### config.mk
export PLATFORM = ihp-sg13g2
export DESIGN_NAME = core_load_store_unit
export DESIGN_NICKNAME = d
export VERILOG_FILES = /design/src/rtl/core_pkg.sv /design/src/rtl/core_load_align.sv /design/src/rtl/core_load_store_unit.sv
export SDC_FILE = /design/constraint.sdc
export NUM_CORES = 1
export LEC_CHECK = 0
export BUFFER_PORTS_ARGS = -buffer_cell sg13g2_buf_4
export CORE_MARGIN = 24
export CORE_UTILIZATION = 30
export CTS_BUF_LIST = sg13g2_buf_4 sg13g2_buf_8 sg13g2_buf_16
export DETAILED_ROUTE_END_ITERATION = 16
export REMOVE_ABC_BUFFERS = 1
export SLEW_MARGIN = 20
export SYNTH_ARGS = -nofsm -noshare
export SYNTH_HDL_FRONTEND = slang
export SYNTH_HIERARCHICAL = 1
export SYNTH_SLANG_ARGS = --single-unit
### constraint.sdc
create_clock -name clk -period 2 [get_ports clk]
set_clock_uncertainty 0.1 [all_clocks]
set_input_delay 0.3 -clock clk [delete_from_list [all_inputs] [get_ports clk]]
set_output_delay 0.3 -clock clk [all_outputs]
set_load 0.02 [all_outputs]
### src/rtl/core_pkg.sv
// Shared opcode/funct3 constants, LSU state type and lane helpers for the memory stage.
package core_pkg;

    localparam logic [6:0] OPC_LOAD   = 7'b0000011;
    localparam logic [6:0] OPC_STORE  = 7'b0100011;
    localparam logic [6:0] OPC_OP     = 7'b0110011;
    localparam logic [6:0] OPC_OP_IMM = 7'b0010011;

    localparam logic [2:0] F3_B  = 3'b000;
    localparam logic [2:0] F3_H  = 3'b001;
    localparam logic [2:0] F3_W  = 3'b010;
    localparam logic [2:0] F3_D  = 3'b011;
    localparam logic [2:0] F3_BU = 3'b100;
    localparam logic [2:0] F3_HU = 3'b101;
    localparam logic [2:0] F3_WU = 3'b110;

    typedef enum logic [1:0] {IDLE, REQ, WAIT, DONE} lsu_state_e;

    // size is funct3[1:0]: 0=byte, 1=half, 2=word, 3=double
    function automatic logic is_misaligned(input logic [1:0] size, input logic [2:0] off);
        logic r;
        case (size)
            2'd0:    r = 1'b0;
            2'd1:    r = off[0];
            2'd2:    r = |off[1:0];
            default: r = |off;
        endcase
        return r;
    endfunction

    function automatic logic [7:0] lane_strb(input logic [1:0] size, input logic [2:0] off);
        logic [7:0] base;
        case (size)
            2'd0:    base = 8'h01;
            2'd1:    base = 8'h03;
            2'd2:    base = 8'h0F;
            default: base = 8'hFF;
        endcase
        return base << off;
    endfunction

endpackage

### src/rtl/core_load_align.sv
// Moves the addressed bytes of a load doubleword to bit 0 and sign/zero extends by funct3.
module core_load_align
    import core_pkg::*;
(
    input  logic [63:0] rdata,
    input  logic [2:0]  off,
    input  logic [2:0]  funct3,
    output logic [63:0] data
);

    logic [63:0] shifted;

    always_comb begin
        shifted = rdata >> {off, 3'b000};
        case (funct3)
            F3_B:    data = {{56{shifted[7]}}, shifted[7:0]};
            F3_H:    data = {{48{shifted[15]}}, shifted[15:0]};
            F3_W:    data = {{32{shifted[31]}}, shifted[31:0]};
            F3_BU:   data = {56'd0, shifted[7:0]};
            F3_HU:   data = {48'd0, shifted[15:0]};
            F3_WU:   data = {32'd0, shifted[31:0]};
            default: data = shifted;
        endcase
    end

endmodule

### src/rtl/core_load_store_unit.sv
// RV64 memory stage: pass-through for ALU ops, valid/ready data-memory access for loads/stores,
// with misalignment, bus-error and timeout exceptions reported on a one-cycle writeback pulse.
module core_load_store_unit
    import core_pkg::*;
#(
    parameter int unsigned TIMEOUT_CYC = 256
) (
    input  logic        clk,
    input  logic        rst_n,
    input  logic        in_valid,
    output logic        in_ready,
    input  logic [6:0]  opcode,
    input  logic [2:0]  funct3,
    input  logic [63:0] alu_result,
    input  logic [63:0] store_data,
    input  logic [4:0]  rd,
    output logic        mem_req_valid,
    input  logic        mem_req_ready,
    output logic [63:0] mem_req_addr,
    output logic        mem_req_we,
    output logic [63:0] mem_req_wdata,
    output logic [7:0]  mem_req_wstrb,
    input  logic        mem_resp_valid,
    input  logic [63:0] mem_resp_rdata,
    input  logic        mem_resp_err,
    output logic        wb_valid,
    output logic        wb_we,
    output logic [4:0]  wb_rd,
    output logic [63:0] wb_data,
    output logic        exc_misaligned,
    output logic        exc_access
);

    localparam int unsigned CntW = $clog2(TIMEOUT_CYC + 1);
    localparam logic [CntW-1:0] CntLast = CntW'(TIMEOUT_CYC - 1);

    lsu_state_e      state;
    logic [CntW-1:0] cnt;
    logic [2:0]      off_q;
    logic [2:0]      f3_q;
    logic            is_load_q;
    logic [63:0]     load_data;

    logic is_load, is_store, is_mem, mem_fault;

    always_comb begin
        is_load   = (opcode == OPC_LOAD);
        is_store  = (opcode == OPC_STORE);
        is_mem    = is_load | is_store;
        // LOAD funct3=111 and any STORE with funct3[2] set are illegal; reported as misaligned
        mem_fault = (is_load ? (funct3 == 3'b111) : funct3[2])
                  | is_misaligned(funct3[1:0], alu_result[2:0]);
    end

    assign in_ready      = (state == IDLE);
    assign mem_req_valid = (state == REQ);
    assign wb_valid      = (state == DONE);

    core_load_align u_align (
        .rdata  (mem_resp_rdata),
        .off    (off_q),
        .funct3 (f3_q),
        .data   (load_data)
    );

    always_ff @(posedge clk or negedge rst_n) begin
        if (!rst_n) begin
            state          <= IDLE;
            cnt            <= '0;
            off_q          <= '0;
            f3_q           <= '0;
            is_load_q      <= 1'b0;
            mem_req_addr   <= '0;
            mem_req_we     <= 1'b0;
            mem_req_wdata  <= '0;
            mem_req_wstrb  <= '0;
            wb_we          <= 1'b0;
            wb_rd          <= '0;
            wb_data        <= '0;
            exc_misaligned <= 1'b0;
            exc_access     <= 1'b0;
        end else begin
            case (state)
                IDLE: begin
                    if (in_valid) begin
                        wb_rd          <= rd;
                        off_q          <= alu_result[2:0];
                        f3_q           <= funct3;
                        is_load_q      <= is_load;
                        cnt            <= '0;
                        wb_we          <= 1'b0;
                        wb_data        <= '0;
                        exc_misaligned <= 1'b0;
                        exc_access     <= 1'b0;
                        if (!is_mem) begin
                            wb_data <= alu_result;
                            wb_we   <= (rd != 5'd0);
                            state   <= DONE;
                        end else if (mem_fault) begin
                            exc_misaligned <= 1'b1;
                            state          <= DONE;
                        end else begin
                            mem_req_addr  <= {alu_result[63:3], 3'b000};
                            mem_req_we    <= is_store;
                            mem_req_wstrb <= lane_strb(funct3[1:0], alu_result[2:0]);
                            mem_req_wdata <= is_store ? (store_data << {alu_result[2:0], 3'b000})
                                                      : 64'd0;
                            state         <= REQ;
                        end
                    end
                end
                REQ: begin
                    if (mem_req_ready) begin
                        state <= WAIT;
                    end
                end
                WAIT: begin
                    if (mem_resp_valid) begin
                        state <= DONE;
                        if (mem_resp_err) begin
                            exc_access <= 1'b1;
                        end else if (is_load_q) begin
                            wb_data <= load_data;
                            wb_we   <= (wb_rd != 5'd0);
                        end
                    end else if (cnt == CntLast) begin
                        exc_access <= 1'b1;
                        state      <= DONE;
                    end else begin
                        cnt <= cnt + 1'b1;
                    end
                end
                DONE: state <= IDLE;
                default: state <= IDLE;
            endcase
        end
    end

endmodule

==> results of run 1 <==
-- report_power, final --
group | switching [uW] | internal, uW
registers | 410 | 7290
clock network | 1370 | 2400
logic | 3680 | 3060
-- registers in the layout, indices dropped and copies added, names as in the netlist, 2 cells and up --
register / count
wb_data: 64
f3_q: 3
state: 2
mem_req_wdata: 64
cnt: 9
mem_req_wstrb: 8
mem_req_addr: 61
wb_rd: 5
off_q: 3
-- Yosys cell counts (22+ instances only) --
cell | instances | share of area (%)
buf_2 | 42 | 1.6
nand3_1 | 24 | 0.89
nor2_1 | 118 | 3.5
buf_1 | 59 | 1.8
o21ai_1 | 132 | 4.9
nor3_1 | 25 | 0.93
a21o_1 | 52 | 2.7
nand2_1 | 134 | 4.0
a21oi_1 | 114 | 4.2
and2_1 | 100 | 3.7
buf_4 | 22 | 1.3
or2_1 | 23 | 0.86
mux2_1 | 171 | 13
dfrbpq_1 | 224 | 45
a22oi_1 | 97 | 4.3
-- metal layers --
layer	vias up	track usage, %
Metal5	-	0
Metal4	2	0.221
Metal3	409	16.6
Metal2	6315	19.7
Metal1	6413	-
-- worst reg2reg max path, stage by stage (launching register included) --
cell,delay [ns]
dfrbpq_1,0.20
buf_2,0.15
mux2_1,0.23
mux4_1,0.26
a22oi_1,0.14
o21ai_1,0.09
buf_2,0.15
buf_1,0.16
a21o_1,0.14
a22oi_1,0.08
a21oi_1,0.08
-- layout make-up --
cell class | instances | area (um2) | area share, %
timing repair buffer | 655 | 8070 | 25.0
tie | 3 | 21.8 | 0.0675
multi-input combinational | 1073 | 11600 | 36.1
inverter | 11 | 59.9 | 0.186
sequential | 224 | 11000 | 34.0
clock buffer | 33 | 1500 | 4.64
-- metrics by stage --
stage               util, %  setup slack, ns  total power [uW]  cells  area [um2]
finish                 40.5            0.105             18200   1999       32300
floorplan                 -            -2.75             11600   1311       22700
global route           40.5          0.00839             19000   1999       32300
detailed placement     38.6           0.0953             14400   1966       30800
CTS                    40.5           0.0904             18200   1999       32300
global placement       38.6            0.155             14300   1966       30800
-- timing repair --
action                     CTS  global route
setup endpoints to repair    0             5
resized for setup            0             2
hold buffers                 0             0
-- cell families after synthesis --
kind of cell    Yosys count  synth area share, %
simple gates            481                 16.4
compound gates          412                 17.2
mux                     180                 14.2
flops                   224                 45.1
buf+inv                 150                 7.06
other cells               1               0.0298
-- how the worst max path moves through the flow --
stage / start / depth (start not counted) / slack, ns / endpoint
6_report: off_q[0] / 10 / 0.10 / wb_data[35]
4_1_cts: off_q[0] / 10 / 0.09 / wb_data[11]
2_1_floorplan: state[0] / 3 / -2.75 / wb_we
3_5_place_dp: off_q[0] / 10 / 0.1 / wb_data[11]
5_1_grt: off_q[0] / 10 / 0.008 / wb_data[35]
3_3_place_gp: off_q[0] / 9 / 0.16 / wb_data[17]
==> results.py, run 1 <==
metrics = {
    "floorplan": {
        "core_area_um2": 79600,
        "design.die.area_um2": 111000,
        "tapcell.inserted": 0,
        "die_y_um": 333,
        "design.portCount": 425,
        "start_util_pct": 30.6,
        "die_width_um": 333,
        "row_count": 74,
    },
    "grt": {
        "grt_antenna_before_repair": 0,
        "grt_util_all_layers_pct": 9.09,
        "wire_length_of_the_first_global_routing_pass_um": 113000,
        "grt_max_degree": 9,
        "grt_pass1_vias": 13627,
        "grt-ovfl-total": 0,
    },
    "clocking": {
        "postCtsSetupRepairBufs": 0,
        "htree_levels": 2,
        "clock_latency_ns": 0.26,
        "max_clock_buf_depth": 3,
        "tritoncts.num_buffers": 33,
        "numClockSinks": 224,
        "tritoncts_clock_tree": "built",
        "ctsRootBufferMaster": "buf_16",
        "cts.clk_slew.worst_paths_ns": 0.03,
    },
    "finish": {
        "area_growth_syn_to_layout_pct": 32.5,
        "drive_above_1_share_pct": 25.1,
        "mostFrequentLayoutCell": "buf_4",
        "layout_common_cells": "buf_4 (429), dfrbpq_1 (224), buf_1 (192), mux2_1 (171), nand2_1 (134)",
        "filler_cell_count_in_the_final_layout": 4848,
        "design.final.nets": 2214,
        "antenna_cells_inserted": 0,
    },
    "yosys": {
        "netlist_instances": 1448,
        "synthDistinctLibCells": 32,
        "ys_ff_latch": 224,
        "portion_of_the_post_synthesis_area_used_by_sequential_elements_pct": 45.1,
        "ys.warnings.count": 4,
        "syn_area_um2": 24300,
        "synth_ff_type": "dfrbpq_1",
        "post_synth.cell_area_avg_um2": 16.8,
    },
    "power_and_ir_drop": {
        "irDropWorstVdd_mv": 15.1,
        "pd_cells_nw_per_um2": 564,
        "cellLeakagePower_uw": 3.21,
    },
    "sta": {
        "finalCritPeriodShare_pct": 94.8,
        "fin_hold_ws_ns": 0.135,
        "relSlewSlack_pct": 80.6,
        "tightest_slew_ns": 0.486,
        "setup_tns_ns": 0,
        "report.final.setup_viol": 0,
        "slew_violations": 0,
        "rsz_0062_raised_after_global_routing": "false",
        "drv_fanout": 0,
        "timing.final.crit_period_ns": 1.90,
        "report.final.hold_viol_count": 0,
        "max_clock_freq_mhz": 528,
    },
    "worst_setup_path": {
        "worst-path-max-fanout": 8,
        "critPathArrivalTime_ns": 1.93,
        "timing.critical_path.slowest_cell_delay_ns": 0.26,
        "worst-endpoint-required_ns": 2.04,
        "r2r_end": "wb_data[35]",
        "worstReg2RegStart": "off_q[0]",
        "list_of_cells_traversed_by_the_critical_path": "buf_2 -> mux2_1 -> mux4_1 -> a22oi_1 -> o21ai_1 -> buf_2 -> buf_1 -> a21o_1 -> a22oi_1 -> a21oi_1",
        "timing.critical_path.to_type": "register",
        "critPathTopFamily": "compound AO/OA/AOI/OAI gates",
        "path_class": "reg -> reg",
        "worstRegToRegCells": 10,
        "timing.reg2reg.setup_slack_ns": 0.10,
        "slowest_stage": "mux4_1",
        "cp-start-kind": "register",
        "cp_num_buf_inv": 3,
    },
    "flow_run": {
        "timing.max_cap.violations": 0,
    },
    "place": {
        "dp_hpwl_um": 67300,
        "port_buffers": 421,
        "gp_routability_congestion": 0.631,
    },
    "route": {
        "top_signal_layer_used": "Metal5",
        "initialDrtViolationCount": 809,
        "routedWlPerCell_um": 39.8,
        "route.metal4.wl_um": 2480,
        "drc_errors": 0,
        "drtPass1Iterations": 5,
        "dr_total_vias": 13139,
        "drt-vias-per-instance": 6.57,
        "drt_wl_total_um": 79500,
        "wl_metal2_um": 36600,
        "route.antenna.remaining_nets": 0,
        "wl_metal3_um": 40400,
    },
    "outcome": {
        "outcome": "completed",
    },
    "hold_path": {
        "holdPathStages": 2,
        "holdCritPathClass": "in -> reg",
        "holdPathEnd": "mem_req_addr[50]",
        "holdCritStartpoint": "alu_result[50]",
    },
}
Power figures use the tool's default switching activity.
==> inputs of run 2 (changes only) <==
--- a/config.mk
+++ b/config.mk
@@ -5,6 +5,7 @@
 export SDC_FILE = /design/constraint.sdc
 export NUM_CORES = 1
 export LEC_CHECK = 0
+export ABC_AREA = 1
 export BUFFER_PORTS_ARGS = -buffer_cell sg13g2_buf_4
 export CORE_MARGIN = 24
 export CORE_UTILIZATION = 30
==> results.py, run 2 <==
metrics = {
    "sta": {
        "report.final.hold_viol_count": 0,
        "report.final.setup_viol": 0,
        "finalCritPeriodShare_pct": 91.1,
        "drv_fanout": 0,
        "timing.final.crit_period_ns": 1.82,
        "tightest_slew_ns": 0.606,
        "rsz_0062_raised_after_global_routing": "false",
        "slew_violations": 0,
        "setup_ws_ns": 0.178,
        "relSlewSlack_pct": 75.8,
        "max_clock_freq_mhz": 549,
    },
    "finish": {
        "design.final.nets": 2621,
        "regArea_um2": 11000,
        "finish.utilization_pct": 40.6,
        "drive_above_1_share_pct": 22.8,
        "area_of_the_multi_input_gates_um2": 11600,
        "area_growth_syn_to_layout_pct": 32.7,
        "largestRegisters": "mem_req_wdata: 64 flops, wb_data: 64 flops, mem_req_addr: 61 flops",
        "filler_cell_count_in_the_final_layout": 5169,
        "mostFrequentLayoutCell": "nand2_1",
        "layoutNonFillerInstCount": 2406,
        "layout_common_cells": "nand2_1 (446), buf_4 (427), o21ai_1 (304), buf_1 (247), dfrbpq_1 (224)",
        "antenna_cells_inserted": 0,
    },
    "clocking": {
        "ctsRootBufferMaster": "buf_16",
        "max_clock_buf_depth": 3,
        "postCtsSetupRepairBufs": 0,
        "tritoncts.num_buffers": 33,
        "htree_levels": 2,
        "numClockSinks": 224,
        "cts.clk_slew.worst_paths_ns": 0.03,
        "post_cts_resized": 0,
        "cts_hold_buffers": 0,
        "clock_latency_ns": 0.26,
        "tritoncts_clock_tree": "built",
    },
    "route": {
        "route.antenna.remaining_nets": 0,
        "top_signal_layer_used": "Metal5",
        "drt_wl_total_um": 79600,
        "drtPass1Iterations": 5,
        "route.metal4.wl_um": 2150,
        "drt-vias-per-instance": 6.05,
        "wl_metal3_um": 40400,
        "wl_metal2_um": 36900,
        "dr_total_vias": 14550,
        "initialDrtViolationCount": 859,
        "drc_errors": 0,
        "routedWlPerCell_um": 33.1,
    },
    "floorplan": {
        "row_count": 75,
        "start_util_pct": 30.6,
        "core_area_um2": 81900,
        "die_width_um": 337,
        "design.portCount": 425,
        "tapcell.inserted": 0,
        "design.die.area_um2": 114000,
        "die_y_um": 337,
    },
    "place": {
        "dp_hpwl_um": 68000,
        "gp_routability_congestion": 0.613,
        "place_worst_setup_slack_ns": 0.00826,
        "dp_cells": 2373,
        "port_buffers": 421,
    },
    "worst_setup_path": {
        "slowest_stage": "dfrbpq_1",
        "worst-endpoint-required_ns": 2.03,
        "list_of_cells_traversed_by_the_critical_path": "buf_2 -> buf_2 -> buf_2 -> buf_1 -> buf_1 -> nor2_1 -> nor3_1 -> a21oi_1 -> o21ai_1 -> nand2_1 -> nand2_1 -> a22oi_1 -> o21ai_1",
        "timing.critical_path.to_type": "register",
        "path_class": "reg -> reg",
        "worst-path-max-fanout": 8,
        "critPathMostFrequentCell": "buf_2",
        "critPathArrivalTime_ns": 1.85,
        "cp-start-kind": "register",
        "timing.critical_path.slowest_cell_delay_ns": 0.23,
    },
    "flow_run": {
        "timing.max_cap.violations": 0,
    },
    "yosys": {
        "syn_area_um2": 25100,
        "netlist_instances": 1817,
        "post_synth.cell_area_avg_um2": 13.8,
        "largest_cells_by_area_after_synthesis": "dfrbpq_1 (44%), nand2_1 (13%), o21ai_1 (11%), nand3_1 (4.1%), a22oi_1 (3.2%)",
        "synthDistinctLibCells": 31,
        "ys_ff_latch": 224,
        "yosys.area.top_type": "dfrbpq_1",
        "synthTopCellsByCount": "nand2_1 (446), o21ai_1 (304), dfrbpq_1 (224), inv_1 (119), nand3_1 (114)",
        "portion_of_the_post_synthesis_area_used_by_sequential_elements_pct": 43.8,
        "post-synth-top-count-cell": "nand2_1",
        "ys.warnings.count": 4,
        "synth_ff_type": "dfrbpq_1",
        "synth_top_area_share_pct": 43.8,
    },
    "power_and_ir_drop": {
        "irDropWorstVdd_mv": 22.2,
        "post-layout-total-power_uw": 17400,
        "cellLeakagePower_uw": 3.27,
        "pd_cells_nw_per_um2": 522,
    },
    "grt": {
        "grt_util_all_layers_pct": 8.80,
        "wire_length_of_the_first_global_routing_pass_um": 113000,
        "grt_pass1_vias": 14535,
        "grt_max_degree": 9,
        "grt-ovfl-total": 0,
        "grt_antenna_before_repair": 0,
    },
    "outcome": {
        "outcome": "completed",
    },
    "hold_path": {
        "holdCritPathClass": "in -> reg",
    },
}
## run 2: layout make-up
type / count / share of cell area (%)
Multi-Input combinational cell: 1310 / 34.7
Inverter: 126 / 2.16
Sequential cell: 224 / 33.0
Timing Repair Buffer: 710 / 25.6
Tie cell: 3 / 0.0654
Clock buffer: 33 / 4.50
## run 2: path summary, 6_finish.rpt
path                                      from          endpoint  slack, ns  cells after the start
worst min register to register     wb_data[46]       wb_data[46]       0.19                      2
worst max register to register        off_q[0]       wb_data[14]       0.18                     13
worst max-delay path                  off_q[0]       wb_data[14]       0.18                     13
max in group asynchronous                rst_n  mem_req_addr[24]       0.97                      4
min in group asynchronous                rst_n  mem_req_wdata[9]       0.36                      2
worst min-delay path            alu_result[35]  mem_req_addr[35]       0.11                      3
## run 2: metrics by stage
step / cell area, um2 / hold slack, ns / setup TNS (ns)
2_1_floorplan: 23300 / 0.162 / -296.96
3_3_place_gp: 31800 / 0.181 / 0
3_5_place_dp: 31800 / 0.183 / 0
4_1_cts: 33300 / 0.0844 / 0
5_1_grt: 33300 / 0.0863 / 0
6_report: 33300 / 0.115 / 0
## run 2: critical path: cells and delay by family (launching register included)
family / cells / cell delay [ns]
flops: 1 / 0.23
buf+inv: 5 / 0.74
simple gates: 4 / 0.29
compound gates: 4 / 0.33
## run 2: per-layer routing
layer	GRT usage [%]	up-vias
Metal4	0.0449	6
Metal2	19.5	6752
Metal1	-	7414
Metal5	0.0936	-
Metal3	15.8	378
## run 2: where the power goes
group	total [uW]	switching (uW)	internal, uW
Sequential	7390	374	7020
Clock	3740	1340	2400
Combinational	6250	3730	2520
## run 2: kinds of logic (layout without fill, tap and decap cells)
family                 count (synthesis)  count (layout)  synth area share [%]
DFF                                  224             224                  43.8
and+or+nand+nor                      828             828                  27.1
buffers and inverters                282             869                  10.1
AOI/OAI and AO/OA                    454             454                  17.0
other                                  1               3                0.0290
muxes                                 28              28                  2.03
==> inputs of run 3 (changes only) <==
--- a/config.mk
+++ b/config.mk
@@ -6,11 +6,11 @@
 export NUM_CORES = 1
 export LEC_CHECK = 0
 export ABC_AREA = 1
-export BUFFER_PORTS_ARGS = -buffer_cell sg13g2_buf_4
 export CORE_MARGIN = 24
 export CORE_UTILIZATION = 30
 export CTS_BUF_LIST = sg13g2_buf_4 sg13g2_buf_8 sg13g2_buf_16
 export DETAILED_ROUTE_END_ITERATION = 16
+export DONT_BUFFER_PORTS = 1
 export REMOVE_ABC_BUFFERS = 1
 export SLEW_MARGIN = 20
 export SYNTH_ARGS = -nofsm -noshare
==> results.py, run 3 (synthesis gave the netlist of run 2 again) <==
metrics = {
    "outcome": {
        "outcome": "completed",
    },
    "power_and_ir_drop": {
        "seqPwrFrac_pct": 49.4,
        "cellLeakagePower_uw": 3.59,
        "p_int_uw": 11000,
        "p_comb_share_pct": 27.2,
        "swShare_pct": 31.7,
        "power_frac_clock_pct": 23.4,
        "netSwitchingPower_uw": 5110,
        "irDropWorstVdd_mv": 20.9,
        "pd_cells_nw_per_um2": 610,
    },
    "worst_setup_path": {
        "critPathTopFamily": "buffers and inverters",
        "worst-endpoint-required_ns": 2.04,
        "cp_num_buf_inv": 4,
        "worst-path-max-fanout": 8,
        "timing.reg2reg.setup_slack_ns": 0.18,
        "path_class": "reg -> reg",
        "timing.critical_path.slowest_cell_delay_ns": 0.24,
        "worstRegToRegCells": 10,
        "list_of_cells_traversed_by_the_critical_path": "buf_2 -> buf_1 -> buf_1 -> buf_1 -> o21ai_1 -> a21oi_1 -> nand2b_1 -> nand4_1 -> a22oi_1 -> o21ai_1",
        "worstReg2RegStart": "off_q[0]",
        "r2r_end": "wb_data[44]",
        "slowest_stage": "dfrbpq_1",
        "critPathArrivalTime_ns": 1.86,
        "timing.critical_path.to_type": "register",
        "critPathMostFrequentCell": "buf_1",
        "cp-start-kind": "register",
    },
    "clocking": {
        "numClockSinks": 224,
        "tritoncts_clock_tree": "built",
        "ctsRootBufferMaster": "buf_16",
        "max_clock_buf_depth": 3,
        "postCtsSetupRepairBufs": 0,
        "tritoncts.num_buffers": 33,
        "htree_levels": 2,
        "cts.clk_slew.worst_paths_ns": 0.03,
        "clock_latency_ns": 0.26,
    },
    "floorplan": {
        "core_area_um2": 81900,
        "row_count": 75,
        "die_width_um": 337,
        "die_y_um": 337,
        "tapcell.inserted": 0,
        "design.die.area_um2": 114000,
        "start_util_pct": 30.6,
        "design.portCount": 425,
    },
    "grt": {
        "grt_util_all_layers_pct": 8.02,
        "grt_use_metal2_pct": 18.0,
        "metal4_usage_pct": 0.142,
        "top_usage_layer": "Metal2",
        "grt-ovfl-total": 0,
        "wire_length_of_the_first_global_routing_pass_um": 102000,
        "grt_util_metal3_pct": 14.2,
        "grt_max_degree": 225,
        "grt_pass1_vias": 12430,
        "grt_antenna_before_repair": 0,
    },
    "route": {
        "routedWlPerCell_um": 38.2,
        "drt-vias-per-instance": 6.82,
        "drtPass1Iterations": 6,
        "initialDrtViolationCount": 1036,
        "drt_wl_total_um": 73000,
        "dr_total_vias": 13036,
        "route.antenna.remaining_nets": 0,
        "drc_errors": 0,
    },
    "sta": {
        "drv_fanout": 0,
        "timing.final.crit_period_ns": 1.82,
        "relSlewSlack_pct": 83.8,
        "setup_ws_ns": 0.178,
        "fin_hold_ws_ns": 0.0405,
        "rsz_0062_raised_after_global_routing": "false",
        "finalCritPeriodShare_pct": 91.1,
        "report.final.hold_viol_count": 0,
        "tightest_slew_ns": 0.406,
        "max_clock_freq_mhz": 549,
        "slew_violations": 0,
        "report.final.setup_viol": 0,
    },
    "finish": {
        "antenna_cells_inserted": 0,
        "design.final.nets": 2126,
        "largestRegisters": "mem_req_wdata: 64 flops, wb_data: 64 flops, mem_req_addr: 61 flops",
        "layout_common_cells": "nand2_1 (446), o21ai_1 (304), dfrbpq_1 (224), buf_1 (190), inv_1 (119)",
        "layoutNonFillerInstCount": 1911,
        "area_growth_syn_to_layout_pct": 5.39,
        "mostFrequentLayoutCell": "nand2_1",
        "drive_above_1_share_pct": 5.70,
    },
    "hold_path": {
        "holdCritStartpoint": "alu_result[43]",
        "holdPathStages": 2,
        "holdPathEnd": "mem_req_addr[43]",
        "holdCritPathClass": "in -> reg",
    },
    "flow_run": {
        "timing.max_cap.violations": 0,
    },
    "place": {
        "gp_routability_congestion": 0.629,
        "port_buffers": 0,
        "dp_hpwl_um": 59700,
        "place_worst_setup_slack_ns": 0.0845,
        "dp_cells": 1876,
    },
}
run 3: cell count changes in the layout (fill, tap and decap cells not counted), sizes merged:
cell         previous run  this run
dlygate4sd3             0         2
buf                   743       246
run 3: how the worst max path moves through the flow:
| stage | start | endpoint | slack, ns | cells after the start |
|---|---|---|---|---|
| 4_1_cts | off_q[0] | wb_data[2] | 0.09 | 10 |
| 2_1_floorplan | state[1] | wb_data[0] | -2.26 | 6 |
| 3_3_place_gp | off_q[0] | wb_data[2] | 0.13 | 10 |
| 3_5_place_dp | off_q[0] | wb_data[2] | 0.08 | 10 |
| 5_1_grt | off_q[0] | wb_data[2] | 0.01 | 10 |
| 6_report | off_q[0] | wb_data[44] | 0.18 | 10 |
run 3: power groups by stage:
stage | Sequential, uW | Combinational [uW] | Clock, uW
2_1_floorplan | 7930 | 2870 | 0
3_3_place_gp | 8020 | 4280 | 0
3_5_place_dp | 8020 | 4360 | 0
4_1_cts | 7990 | 4370 | 3820
5_1_grt | 8050 | 4920 | 3980
6_report | 7960 | 4380 | 3770
run 3: layout make-up:
type	count	area (um2)
Sequential cell	224	11000
Timing Repair Buffer	215	1650
Tie cell	3	21.8
Multi-Input combinational cell	1310	11600
Fill cell	5422	55500
Inverter	126	720
Clock buffer	33	1500
run 3: layer usage:
layer   routed length (um)  up-vias
Metal5                  26        -
Metal1                   -     6413
Metal4                2570        2
Metal2               33600     6148
Metal3               36800      473
run 3: per-stage QoR:
step	total power (uW)	util, %	setup TNS (ns)	area (um2)
after global routing	16900	32.3	0	26400
after CTS	16200	32.2	0	26400
after global placement	12300	30.4	0	24900
after detailed placement	12400	30.4	0	24900
final	16100	32.3	0	26400
after floorplan	10800	-	-296.96	23300
run 3: repair_timing:
item,CTS,global route
hold buffers,0,2
hold endpoints to repair,0,2
gates resized for setup,0,1
setup endpoints to repair,0,7
